$ cat src/rtl/ps2_pkg.sv
// Shared definitions for the PS/2 scancode receiver: frame FSM states,
// prefix byte constants, the decoded key event layout and a parity helper.
package ps2_pkg;

   // Frame reception states, one per field of the 11-bit PS/2 frame
   typedef enum logic [1:0] {
      IDLE   = 2'd0,
      DATA   = 2'd1,
      PARITY = 2'd2,
      STOP   = 2'd3
   } ps2_state_t;

   localparam logic [7:0] PS2_EXT_PREFIX = 8'hE0;
   localparam logic [7:0] PS2_BRK_PREFIX = 8'hF0;
   localparam int         PS2_EVT_W      = 10;

   // One decoded key event as stored in the FIFO
   typedef struct packed {
      logic       ext;
      logic       brk;
      logic [7:0] code;
   } ps2_evt_t;

   // PS/2 uses odd parity: the 8 data bits plus the parity bit hold an odd
   // number of ones.
   function automatic logic odd_parity_ok(input logic [7:0] data, input logic par);
      return ^{data, par};
   endfunction

   // Prefix bytes only modify the flags of the following key code
   function automatic logic is_prefix(input logic [7:0] code);
      return (code == PS2_EXT_PREFIX) || (code == PS2_BRK_PREFIX);
   endfunction

endpackage

$ cat src/rtl/ps2_sync_filter.sv
// Two-flop synchroniser followed by a run-length glitch filter for one raw
// PS/2 pin. The filtered level only follows the pin once FILT_LEN identical
// synchronised samples that differ from it have been seen in a row. Both the
// synchroniser and the filter leave reset high, matching an idle bus.
module ps2_sync_filter
   import ps2_pkg::*;
#(
   parameter int FILT_LEN = 4
) (
   input  logic clk,
   input  logic rst,
   input  logic din,
   output logic value
);

   localparam int               CNT_W    = $clog2(FILT_LEN);
   localparam logic [CNT_W-1:0] CNT_LAST = CNT_W'(FILT_LEN - 1);

   logic             sync1;
   logic             sync2;
   logic [CNT_W-1:0] run_cnt;

   // Bring the asynchronous pin into the clk domain
   always_ff @(posedge clk or posedge rst) begin
      if (rst) begin
         sync1 <= 1'b1;
         sync2 <= 1'b1;
      end else begin
         sync1 <= din;
         sync2 <= sync1;
      end
   end

   // Count consecutive samples that disagree with the filtered level; any
   // agreeing sample restarts the run, so short glitches never get through.
   always_ff @(posedge clk or posedge rst) begin
      if (rst) begin
         value   <= 1'b1;
         run_cnt <= '0;
      end else if (sync2 != value) begin
         if (run_cnt == CNT_LAST) begin
            value   <= sync2;
            run_cnt <= '0;
         end else begin
            run_cnt <= run_cnt + 1'b1;
         end
      end else begin
         run_cnt <= '0;
      end
   end

endmodule

$ cat src/rtl/ps2_scancode_rx.sv
// PS/2 keyboard receiver: conditions the raw pins, checks each 11-bit frame
// (start, 8 data LSB first, odd parity, stop), folds E0/F0 prefixes into
// ext/brk flags and queues {ext, brk, code} events in a show-ahead FIFO.
// Build option PS2_TIMEOUT_EN adds an abort of partial frames after
// TIMEOUT_CYC clocks without a PS/2 clock falling edge.
module ps2_scancode_rx
   import ps2_pkg::*;
#(
   parameter int FILT_LEN    = 4,
   parameter int FIFO_DEPTH  = 8,
   parameter int TIMEOUT_CYC = 20000
) (
   input  logic                          clk,
   input  logic                          rst,
   input  logic                          ps2_clk,
   input  logic                          ps2_data,
   input  logic                          rd_en,
   output logic [PS2_EVT_W-1:0]          rd_data,
   output logic                          rd_valid,
   output logic [$clog2(FIFO_DEPTH):0]   fifo_level,
   output logic                          err_parity,
   output logic                          err_frame,
   output logic                          overflow,
   input  logic                          clr_err
);

   localparam int                AW        = $clog2(FIFO_DEPTH);
   localparam logic [AW:0]       LVL_FULL  = (AW + 1)'(FIFO_DEPTH);

   // ---------------------------------------------------------------------
   // Input conditioning
   // ---------------------------------------------------------------------
   logic clk_filt;
   logic data_filt;
   logic clk_filt_prev;
   logic strobe;

   ps2_sync_filter #(.FILT_LEN(FILT_LEN)) u_clk_filter (
      .clk   (clk),
      .rst   (rst),
      .din   (ps2_clk),
      .value (clk_filt)
   );

   ps2_sync_filter #(.FILT_LEN(FILT_LEN)) u_data_filter (
      .clk   (clk),
      .rst   (rst),
      .din   (ps2_data),
      .value (data_filt)
   );

   // Remember the previous filtered clock to detect its falling edge
   always_ff @(posedge clk or posedge rst) begin
      if (rst) clk_filt_prev <= 1'b1;
      else     clk_filt_prev <= clk_filt;
   end

   // Single-cycle strobe in the first cycle the filtered clock reads low
   assign strobe = clk_filt_prev & ~clk_filt;

   // ---------------------------------------------------------------------
   // Frame FSM, prefix flags and error pulses
   // ---------------------------------------------------------------------
   ps2_state_t state;
   logic [2:0] bit_cnt;
   logic [7:0] shift;
   logic       par_bit;
   logic       byte_done;
   logic       ext;
   logic       brk;
   logic       timeout;
   logic       par_ok;

   assign par_ok = odd_parity_ok(shift, par_bit);

   // Walk through the frame one filtered clock fall at a time; the prefix
   // flags live here too because errors and timeouts must clear them.
   always_ff @(posedge clk or posedge rst) begin
      if (rst) begin
         state      <= IDLE;
         bit_cnt    <= '0;
         shift      <= '0;
         par_bit    <= 1'b0;
         byte_done  <= 1'b0;
         err_parity <= 1'b0;
         err_frame  <= 1'b0;
         ext        <= 1'b0;
         brk        <= 1'b0;
      end else begin
         byte_done  <= 1'b0;
         err_parity <= 1'b0;
         err_frame  <= 1'b0;

         // The byte finished last cycle is decoded now, alongside the push
         if (byte_done) begin
            if (shift == PS2_EXT_PREFIX) begin
               ext <= 1'b1;
            end else if (shift == PS2_BRK_PREFIX) begin
               brk <= 1'b1;
            end else begin
               ext <= 1'b0;
               brk <= 1'b0;
            end
         end

         if (timeout) begin
            state     <= IDLE;
            err_frame <= 1'b1;
            ext       <= 1'b0;
            brk       <= 1'b0;
         end else if (strobe) begin
            case (state)
               IDLE: begin
                  // A high start bit is line noise, not a frame
                  if (!data_filt) begin
                     state   <= DATA;
                     bit_cnt <= '0;
                  end
               end
               DATA: begin
                  shift   <= {data_filt, shift[7:1]};
                  bit_cnt <= bit_cnt + 1'b1;
                  if (bit_cnt == 3'd7) state <= PARITY;
               end
               PARITY: begin
                  par_bit <= data_filt;
                  state   <= STOP;
               end
               STOP: begin
                  state <= IDLE;
                  if (par_ok && data_filt) byte_done <= 1'b1;
                  if (!par_ok) begin
                     err_parity <= 1'b1;
                     ext        <= 1'b0;
                     brk        <= 1'b0;
                  end
                  if (!data_filt) begin
                     err_frame <= 1'b1;
                     ext       <= 1'b0;
                     brk       <= 1'b0;
                  end
               end
               default: state <= IDLE;
            endcase
         end
      end
   end

`ifdef PS2_TIMEOUT_EN
   localparam int               TO_W    = $clog2(TIMEOUT_CYC + 1);
   localparam logic [TO_W-1:0]  TO_LAST = TO_W'(TIMEOUT_CYC - 1);

   logic [TO_W-1:0] to_cnt;

   // Measure the quiet time since the last strobe of an unfinished frame
   always_ff @(posedge clk or posedge rst) begin
      if (rst)                            to_cnt <= '0;
      else if (state == IDLE || strobe)   to_cnt <= '0;
      else                                to_cnt <= to_cnt + 1'b1;
   end

   assign timeout = (state != IDLE) && !strobe && (to_cnt == TO_LAST);
`else
   // Without the option a partial frame simply waits for more edges
   assign timeout = (TIMEOUT_CYC < 0);
`endif

   // ---------------------------------------------------------------------
   // Event FIFO
   // ---------------------------------------------------------------------
   ps2_evt_t        mem [FIFO_DEPTH];
   ps2_evt_t        evt;
   logic [AW-1:0]   wr_ptr;
   logic [AW-1:0]   rd_ptr;
   logic [AW:0]     count;
   logic            push;
   logic            pop;
   logic            full;
   logic            wr_ok;

   assign evt   = '{ext: ext, brk: brk, code: shift};
   assign push  = byte_done && !is_prefix(shift);
   assign pop   = rd_en && (count != '0);
   assign full  = (count == LVL_FULL);
   // A pop in the same cycle frees the slot, so a full FIFO still accepts
   assign wr_ok = push && (!full || pop);

   // Storage carries no reset; only pointers and count define validity
   always_ff @(posedge clk) begin
      if (wr_ok) mem[wr_ptr] <= evt;
   end

   // Pointer and occupancy bookkeeping; pointers wrap naturally at AW bits
   always_ff @(posedge clk or posedge rst) begin
      if (rst) begin
         wr_ptr <= '0;
         rd_ptr <= '0;
         count  <= '0;
      end else begin
         if (wr_ok) wr_ptr <= wr_ptr + 1'b1;
         if (pop)   rd_ptr <= rd_ptr + 1'b1;
         case ({wr_ok, pop})
            2'b10:   count <= count + 1'b1;
            2'b01:   count <= count - 1'b1;
            default: count <= count;
         endcase
      end
   end

   // Sticky drop flag; a new drop outranks a simultaneous clear
   always_ff @(posedge clk or posedge rst) begin
      if (rst)                      overflow <= 1'b0;
      else if (push && full && !pop) overflow <= 1'b1;
      else if (clr_err)             overflow <= 1'b0;
   end

   assign rd_valid   = (count != '0);
   assign rd_data    = rd_valid ? mem[rd_ptr] : '0;
   assign fifo_level = count;

endmodule
$ cat config.mk
export PLATFORM = ihp-sg13g2
export DESIGN_NAME = ps2_scancode_rx
export DESIGN_NICKNAME = d
export VERILOG_FILES = /design/src/rtl/ps2_pkg.sv /design/src/rtl/ps2_sync_filter.sv /design/src/rtl/ps2_scancode_rx.sv
export SDC_FILE = /design/constraint.sdc
export NUM_CORES = 1
export LEC_CHECK = 0
export ABC_AREA = 1
export BUFFER_PORTS_ARGS = -buffer_cell sg13g2_buf_2
export CORE_ASPECT_RATIO = 1.75
export CORE_UTILIZATION = 40
export CTS_BUF_LIST = sg13g2_buf_8
export CTS_CLUSTER_DIAMETER = 200
export CTS_CLUSTER_SIZE = 7
export DETAILED_ROUTE_END_ITERATION = 7
export HOLD_SLACK_MARGIN = 0.02
export PLACE_DENSITY = 0.67
export SETUP_SLACK_MARGIN = 0.2
export SLEW_MARGIN = 20
export SYNTH_ARGS = -nofsm -noshare
export SYNTH_HDL_FRONTEND = slang
export SYNTH_SLANG_ARGS = --single-unit
$ cat constraint.sdc
create_clock -name clk -period 2.55 [get_ports clk]
set_input_delay 0.255 -clock clk [delete_from_list [all_inputs] [get_ports clk]]
set_output_delay 0.255 -clock clk [all_outputs]
set_load 0.005 [all_outputs]
==> results of run 1 <==
==> kinds of logic after synthesis <==
logic type / count (synthesis)
buffers and inverters: 73
other: 1
multiplexers: 1
XOR/XNOR: 19
AO/OA/AOI/OAI: 126
AND/OR/NAND/NOR: 268
flip-flops: 121
==> power groups by stage <==
stage | Clock, µW | Combinational, µW | Sequential (µW)
global placement | 0 | 1210 | 2970
finish | 2060 | 1230 | 2970
floorplan | 0 | 813 | 2950
CTS | 2070 | 1250 | 2970
global route | 2170 | 1380 | 2990
detailed placement | 0 | 1230 | 2990
==> per-layer routing <==
metal,vias to the layer above,share of wire (%),global-route usage (%),wire length (µm)
Metal5,-,0,0,0
Metal4,0,5.0,0.1263,934
Metal2,2116,56,17.86,10350
Metal3,126,39,9.687,7347
Metal1,2367,-,-,-
==> worst register-to-register path: stages, from the launching register on <==
cell and delay [ns]:
dfrbpq_1 0.23, inv_4 0.05, nand2_2 0.04, nor2_2 0.05, nand2_2 0.04, nand3_1 0.20
inv_2 0.07, nand2_2 0.08, inv_2 0.06, nand4_1 0.47, buf_1 0.25, o21ai_1 0.12
==> synthesized netlist by cell type <==
cell type,count
nand3_1,50
inv_4,5
dfrbpq_1,121
mux2_1,1
nand4_1,2
and3_1,10
nor3_1,3
nand2_1,102
a22oi_1,13
buf_1,17
nor2_1,23
inv_2,3
nand2b_1,42
inv_1,34
a21oi_1,20
buf_4,7
o21ai_1,93
nor2_2,5
xnor2_1,19
nand2_2,27
nor2b_1,4
tiehi,1
buf_2,7
==> layout make-up <==
type                    instances  area (µm²)
clock inverters                 7       38.10
fillers                      1477       12780
tie cells                      80       580.6
repair buffers                 68       540.7
clock buffers                  49        1156
inverters                      42       261.3
multi-input cells             414        3763
flip-flops and latches        121        5928
==> stage by stage <==
stage	cell area, µm²	setup WS [ns]	std cells
final	12270	0.7173	781
after global routing	12270	0.5694	781
after CTS	12270	0.6972	781
after detailed placement	11070	0.8326	725
after global placement	11070	0.8846	725
after floorplan	10820	1.304	688
==> flip-flops by register name (all words and copies together) (netlist names), 2 cells and up <==
register / cells
bit_cnt: 3
fifo_level: 4
mem: 80
rd_ptr: 3
shift: 8
state: 2
u_clk_filter.run_cnt: 2
u_data_filter.run_cnt: 2
wr_ptr: 3
==> placed cells by master, fill, tap and decap left out, drive strengths merged, types with 2 or more instances in the layout <==
cell    Yosys  final
o21ai      93     93
buf        31    117
nor3        3      3
nor2       28     28
tiehi       1     80
inv        42     49
a21oi      20     20
nand2b     42     42
nand2     129    129
nand3      50     50
nor2b       4      4
a22oi      13     13
and3       10     10
nand4       2      2
xnor2      19     19
dfrbpq    121    121
==> how the worst max path moves through the flow <==
stage,from,end,slack [ns],cells after the start
6_report,rd_ptr[1]$_DFFE_PP0P_,rd_data[6],0.72,7
2_1_floorplan,shift[4]$_DFFE_PP0P_,mem[7][8]$_DFFE_PP_,1.30,14
4_1_cts,rd_ptr[1]$_DFFE_PP0P_,rd_data[6],0.70,7
5_1_grt,rd_ptr[1]$_DFFE_PP0P_,rd_data[6],0.57,7
3_5_place_dp,shift[1]$_DFFE_PP0P_,mem[4][9]$_DFFE_PP_,0.83,11
3_3_place_gp,shift[4]$_DFFE_PP0P_,mem[4][9]$_DFFE_PP_,0.88,11
==> results by group, run 1 <==
Clocking
  – Num CTS Buffers: 49
  – Post-CTS Setup Bufs: 0
  – Clock sinks: 121
  – CTS root buffer: buf_8
  – Worst-case clock buffer depth: 3
  – Post-CTS Resized: 0
  – Max H-tree Level: 5
  – Worst-Skew Late Latency: 0.29 ns
  – CTS clk-pin slew, worst paths: 0.02 ns
  – Hold_buf cts: 0
  – CTS tree: done

Synth
  – Distinct cell type count after synthesis: 23
  – Mapped cell area: 10250 µm²
  – Top area cells in the synthesized netlist: dfrbpq_1 58%, o21ai_1 8.2%, nand2_1 7.2%
  – Synth top area share: between 50 and 60%
  – Compound-Gate Fraction of Synth Area: 11.38%
  – Simple-gate portion of the synthesized area: 22.47%
  – Sequential-to-total area share from yosys stat: 57.85%
  – Synth area leader: dfrbpq_1
  – Main combinational cell family by area after synthesis: simple AND/OR/NAND/NOR gates
  – Register bit total from synthesis: 121
  – Syn. warnings: 1
  – Syn_area_per_cell: roughly 17 µm²
  – Multiplexer share of the synthesized area: 0.1771%
  – Post-synthesis xor/xnor area fraction: 2.691%
  – Synthesized instance count: 609

Route
  – Antenna Violating Nets Remaining: 0
  – Final wirelength: 18630 µm
  – Routed len/inst: 23.86 µm
  – DR pass1 iterations: 4
  – Via/cell ratio: between 5 and 6
  – First DRT Iteration DRCs: 232
  – Via Count: 4609
  – Post-route DRC: 0

Worst setup path
  – CP Launch Type: register
  – Critical path peak fanout: 8
  – Buf/Inv on CP: 3
  – CP endpoint kind: output port
  – Crit-path cells: inv_1 -> nor2_1 -> buf_1 -> a21oi_1 -> nand3_1 -> and3_1 -> buf_2
  – Worst path slowest cell: nor2_1
  – Crit path kind: reg -> out
  – Worst Reg-to-Reg Cells: 11
  – Worst Path Required: about 2.3 ns
  – Crit-path leading delay family: simple AND/OR/NAND/NOR gates
  – Reg-to-reg slack, setup: 0.75 ns
  – R2R Path Start: shift[1]$_DFFE_PP0P_
  – Crit path DAT: around 1.6 ns
  – CP peak stage delay: 0.33 ns
  – Worst r2r dst: mem[4][9]$_DFFE_PP_

Pwr
  – P_leak: 0.8575 µW
  – Net Sw Power: 1543 µW
  – PnR Total Power: between 6000 and 7000 µW
  – Clk pwr share: 32.9%
  – Cell Pwr Density: 509.8 nW/µm²
  – VDD IR max: 9.520 mV
  – P_int: 4710 µW
  – Comb pwr share: between 10% and 20%
  – Sequential power share: 47.4%
  – Sw frac: 24.67%

Timing
  – Tcrit/Tclk final: 71.87%
  – Hold_ws: between 0.07 and 0.08 ns
  – Max Freq: 0.5456 GHz
  – # setup viols final: 0
  – Unrepaired setup endpoints after global routing: false
  – Slew headroom: between 70% and 80%
  – Max-fanout violation count: 1
  – Min cycle time layout: between 1.5 and 2 ns
  – Worst Clk Skew: approximately 0.005 ns
  – Final hold violations: 0
  – Slew @ Worst Pin: 0.5750 ns
  – Sum Neg Setup Slack: 0 ns
  – Slew Viols, Final: 0

Cells and area
  – Final #Nets: 782
  – Layout cell share with drive strength beyond 1: 14.72%
  – Layout area overhead: 19.71%
  – Ant diodes: 0
  – Fin util: roughly half

Placed design
  – RePlAce Congestion: 0.4860
  – Port buffer count: 23
  – DP HPWL: 13910 µm

Floorplan
  – Num rows: 55
  – Width of the chip: 156.0 µm
  – Die area: 38490 µm²
  – Io pins: 24
  – Initial Util: 40.91%
  – DIE HEIGHT: between 200 and 250 µm
  – Core Region: 25050 µm²
  – Tapcells: 0

Run
  – Max-cap viol count: 0

Status
  – Status: finished with violations
  – Failing checks: fanout limit

Min path
  – Hold_sp: ps2_clk
  – Worst Hold Class: in -> reg
  – WHS Path Cells: 2
  – Hold Path Sink: u_clk_filter.sync1$_DFF_PP1_

GRT
  – Vias in the first global route: roughly 4500
  – First-pass GRT wire length: 29460 µm
  – Pin count of the biggest net entering global routing: 17
  – Global route total overflow: 0
  – Initial antenna violation count: 0
  – Gr usage total: 6.719%
Note: power is estimated with default switching activity, not from simulation.
==> run 2: changes to the inputs <==
==> constraint.sdc (replaced) <==
create_clock -name clk -period 1.9 [get_ports clk]
set_input_delay 0.19 -clock clk [delete_from_list [all_inputs] [get_ports clk]]
set_output_delay 0.19 -clock clk [all_outputs]
set_load 0.005 [all_outputs]
==> run 2 against run 1 <==
  * The flow still finishes with violations (fanout limit)
  * Worst hold slack improved by 0.032 ns
  * Clock-buffer cell count unchanged
  * Worst setup slack got worse by 0.43 ns
  * Combinational power increased by 38%
  * Flip-flop and latch count unchanged
==> results by group, run 2 (same netlist as run 1, synthesis figures left out) <==
Route
  – Via Count: 4566 (-0.93%)
  – Antenna Violating Nets Remaining: 0 (unchanged)
  – Via/cell ratio: 5.780 (-2.1%)
  – Post-route DRC: 0 (unchanged)
  – First DRT Iteration DRCs: 237 (+2.2%)
  – Routed len/inst: 24.31 µm (+1.9%)
  – Final wirelength: 19200 µm (+3.0%)
  – DR pass1 iterations: 4 (unchanged)

Clocking
  – CTS clk-pin slew, worst paths: 0.02 ns (about the same)
  – Clock sinks: 121 (unchanged)
  – CTS tree: done
  – CTS root buffer: buf_8
  – Worst-case clock buffer depth: 3 (unchanged)
  – Worst-Skew Late Latency: 0.30 ns (about the same)
  – Num CTS Buffers: 49 (unchanged)
  – Max H-tree Level: 5 (unchanged)

Cells and area
  – Fin area: 12380 µm² (+0.95%)
  – Layout cell share with drive strength beyond 1: 15.82% (+1.1 points)
  – Final #Nets: 791 (+1.2%)
  – Layout area overhead: 20.84%
  – Max reg flops: 80 (unchanged)
  – Ant diodes: 0 (unchanged)
  – Most flop-heavy register: mem
  – Fin util: 49.44% (+0.46 points)
  – Commonest non-fill, non-tap cell in the layout: dfrbpq_1
  – Fillers: 1441 (-2.4%)
  – Most frequent cells in the layout: 120 x dfrbpq_1, 101 x nand2_1, 93 x o21ai_1

Floorplan
  – Io pins: 24 (unchanged)
  – Tapcells: 0 (unchanged)
  – Num rows: 55 (unchanged)
  – DIE HEIGHT: 246.7 µm (unchanged)
  – Width of the chip: 156.0 µm (unchanged)
  – Initial Util: 40.91% (unchanged)
  – Core Region: 25050 µm² (unchanged)
  – Die area: 38490 µm² (unchanged)

Worst setup path
  – CP peak stage delay: 0.23 ns (-0.10 ns)
  – Crit-path leading delay family: buffers and inverters
  – Worst path slowest cell: dfrbpq_2
  – Crit-path cells: buf_4 -> nor2_2 -> buf_2 -> buf_2 -> a21oi_1 -> nand3_1 -> and3_1 -> buf_2
  – Critical path peak fanout: 8 (unchanged)
  – Buf/Inv on CP: 4 (+1)
  – Most used cell, CP: buf_2
  – Crit path DAT: 1.42 ns (-0.16 ns)
  – CP endpoint kind: output port
  – CP Launch Type: register
  – Crit path kind: reg -> out
  – Worst Path Required: 1.71 ns (-0.59 ns)

Timing
  – Unrepaired setup endpoints after global routing: true
  – Slew @ Worst Pin: 0.3424 ns (-0.2326 ns)
  – Slew headroom: 86.34% (+9.3 points)
  – PnR worst setup slack: 0.2851 ns (-0.4323 ns)
  – Sum Neg Setup Slack: 0 ns (unchanged)
  – Slew Viols, Final: 0 (unchanged)
  – Tcrit/Tclk final: 85.00%
  – # setup viols final: 0 (unchanged)
  – Max Freq: around 0.62 GHz
  – Min cycle time layout: between 1.5 and 2 ns
  – Worst Clk Skew: 0.007127 ns (+0.002124 ns)
  – Max-fanout violation count: 1 (unchanged)
  – Final hold violations: 0 (unchanged)

Pwr
  – P_leak: 0.8589 µW (+0.16%)
  – VDD IR max: 10.31 mV (+8.3%)
  – Cell Pwr Density: 683.9 nW/µm² (+34%)

GRT
  – Gr usage total: 6.973% (+0.25 points)
  – Vias in the first global route: 4663 (+3.1%)
  – Pin count of the biggest net entering global routing: 17 (unchanged)
  – Global route total overflow: 0 (unchanged)
  – First-pass GRT wire length: 30540 µm (+3.7%)
  – Initial antenna violation count: 0 (unchanged)

Placed design
  – RePlAce Congestion: 0.4796 (-1.3%)
  – Area post-placement: 11120 µm² (+0.38%)
  – DP HPWL: 14060 µm (+1.1%)
  – Pre-CTS WS: 0.2788 ns (-0.5539 ns)
  – Port buffer count: 23 (unchanged)

Min path
  – Worst Hold Class: in -> reg

Status
  – Status: finished with violations
  – Failing checks: fanout limit

Run
  – Max-cap viol count: 0 (unchanged)
## run 2: cell types whose count changed in the layout (fill, tap and decap cells not counted), moves of 2 or more
cell,change
dlygate4sd3_1,+2
buf_4,+2
buf_1,+2
inv_2,+2
inv_1,-2
buf_2,+3
## run 2: per-layer routing
layer	global-route usage (%)	wire, µm
Metal2	18.73	10690
Metal3	9.604	7350
Metal4	0.4939	1141
Metal5	0	25
## run 2: final cells by class
class | instances | area [µm²] | area share, %
flip-flops and latches | 121 | 5929 | 47.88
clock inverters | 7 | 38.10 | 0.3077
inverters | 42 | 264.9 | 2.139
tie cells | 80 | 580.6 | 4.689
repair buffers | 77 | 644.1 | 5.201
multi-input cells | 414 | 3770 | 30.45
clock buffers | 49 | 1156 | 9.333
## run 2: where the power goes
part,switching (µW),internal [µW]
registers,176,3820
logic,1060,640
clock network,877,1890
total,2110,6360
## run 2: worst paths after layout
| check | from | endpoint | cells past startpoint | slack (ns) |
|---|---|---|---|---|
| max | rd_ptr[0]$_DFFE_PP0P_ | rd_data[7] | 8 | 0.29 |
| min | clr_err | overflow$_DFFE_PP0P_ | 3 | 0.10 |
| max reg2reg | shift[3]$_DFFE_PP0P_ | mem[3][6]$_DFFE_PP_ | 13 | 0.37 |
| min reg2reg | u_clk_filter.sync1$_DFF_PP1_ | u_clk_filter.sync2$_DFF_PP1_ | 0 | 0.20 |
| max in group asynchronous | rst | shift[0]$_DFFE_PP0P_ | 4 | 1.14 |
| min in group asynchronous | rst | u_clk_filter.sync2$_DFF_PP1_ | 2 | 0.24 |
## run 2: worst register-to-register path: cells and delay by family, from the launching register on
family                 cells  stage delay [ns]
AND/OR/NAND/NOR            8             0.66
buffers and inverters      4             0.38
flip-flops                 1             0.23
AO/OA/AOI/OAI              1             0.12
## run 2: what timing repair did
item,4_1_cts,5_1_grt
pin swaps,0,2
resized for setup,5,8
setup buffers,0,1
endpoints found under the hold margin,2,0
endpoints found under the setup margin,8,61
hold buffers,2,0
## run 2: metrics by stage
stage / hold slack, ns / instances / power, µW
2_1_floorplan: 0.1836 / 688 / 5050
3_3_place_gp: 0.1917 / 731 / 5656
3_5_place_dp: 0.1903 / 731 / 5709
4_1_cts: 0.07998 / 789 / 8508
5_1_grt: 0.08348 / 790 / 8873
6_report: 0.1031 / 790 / 8469
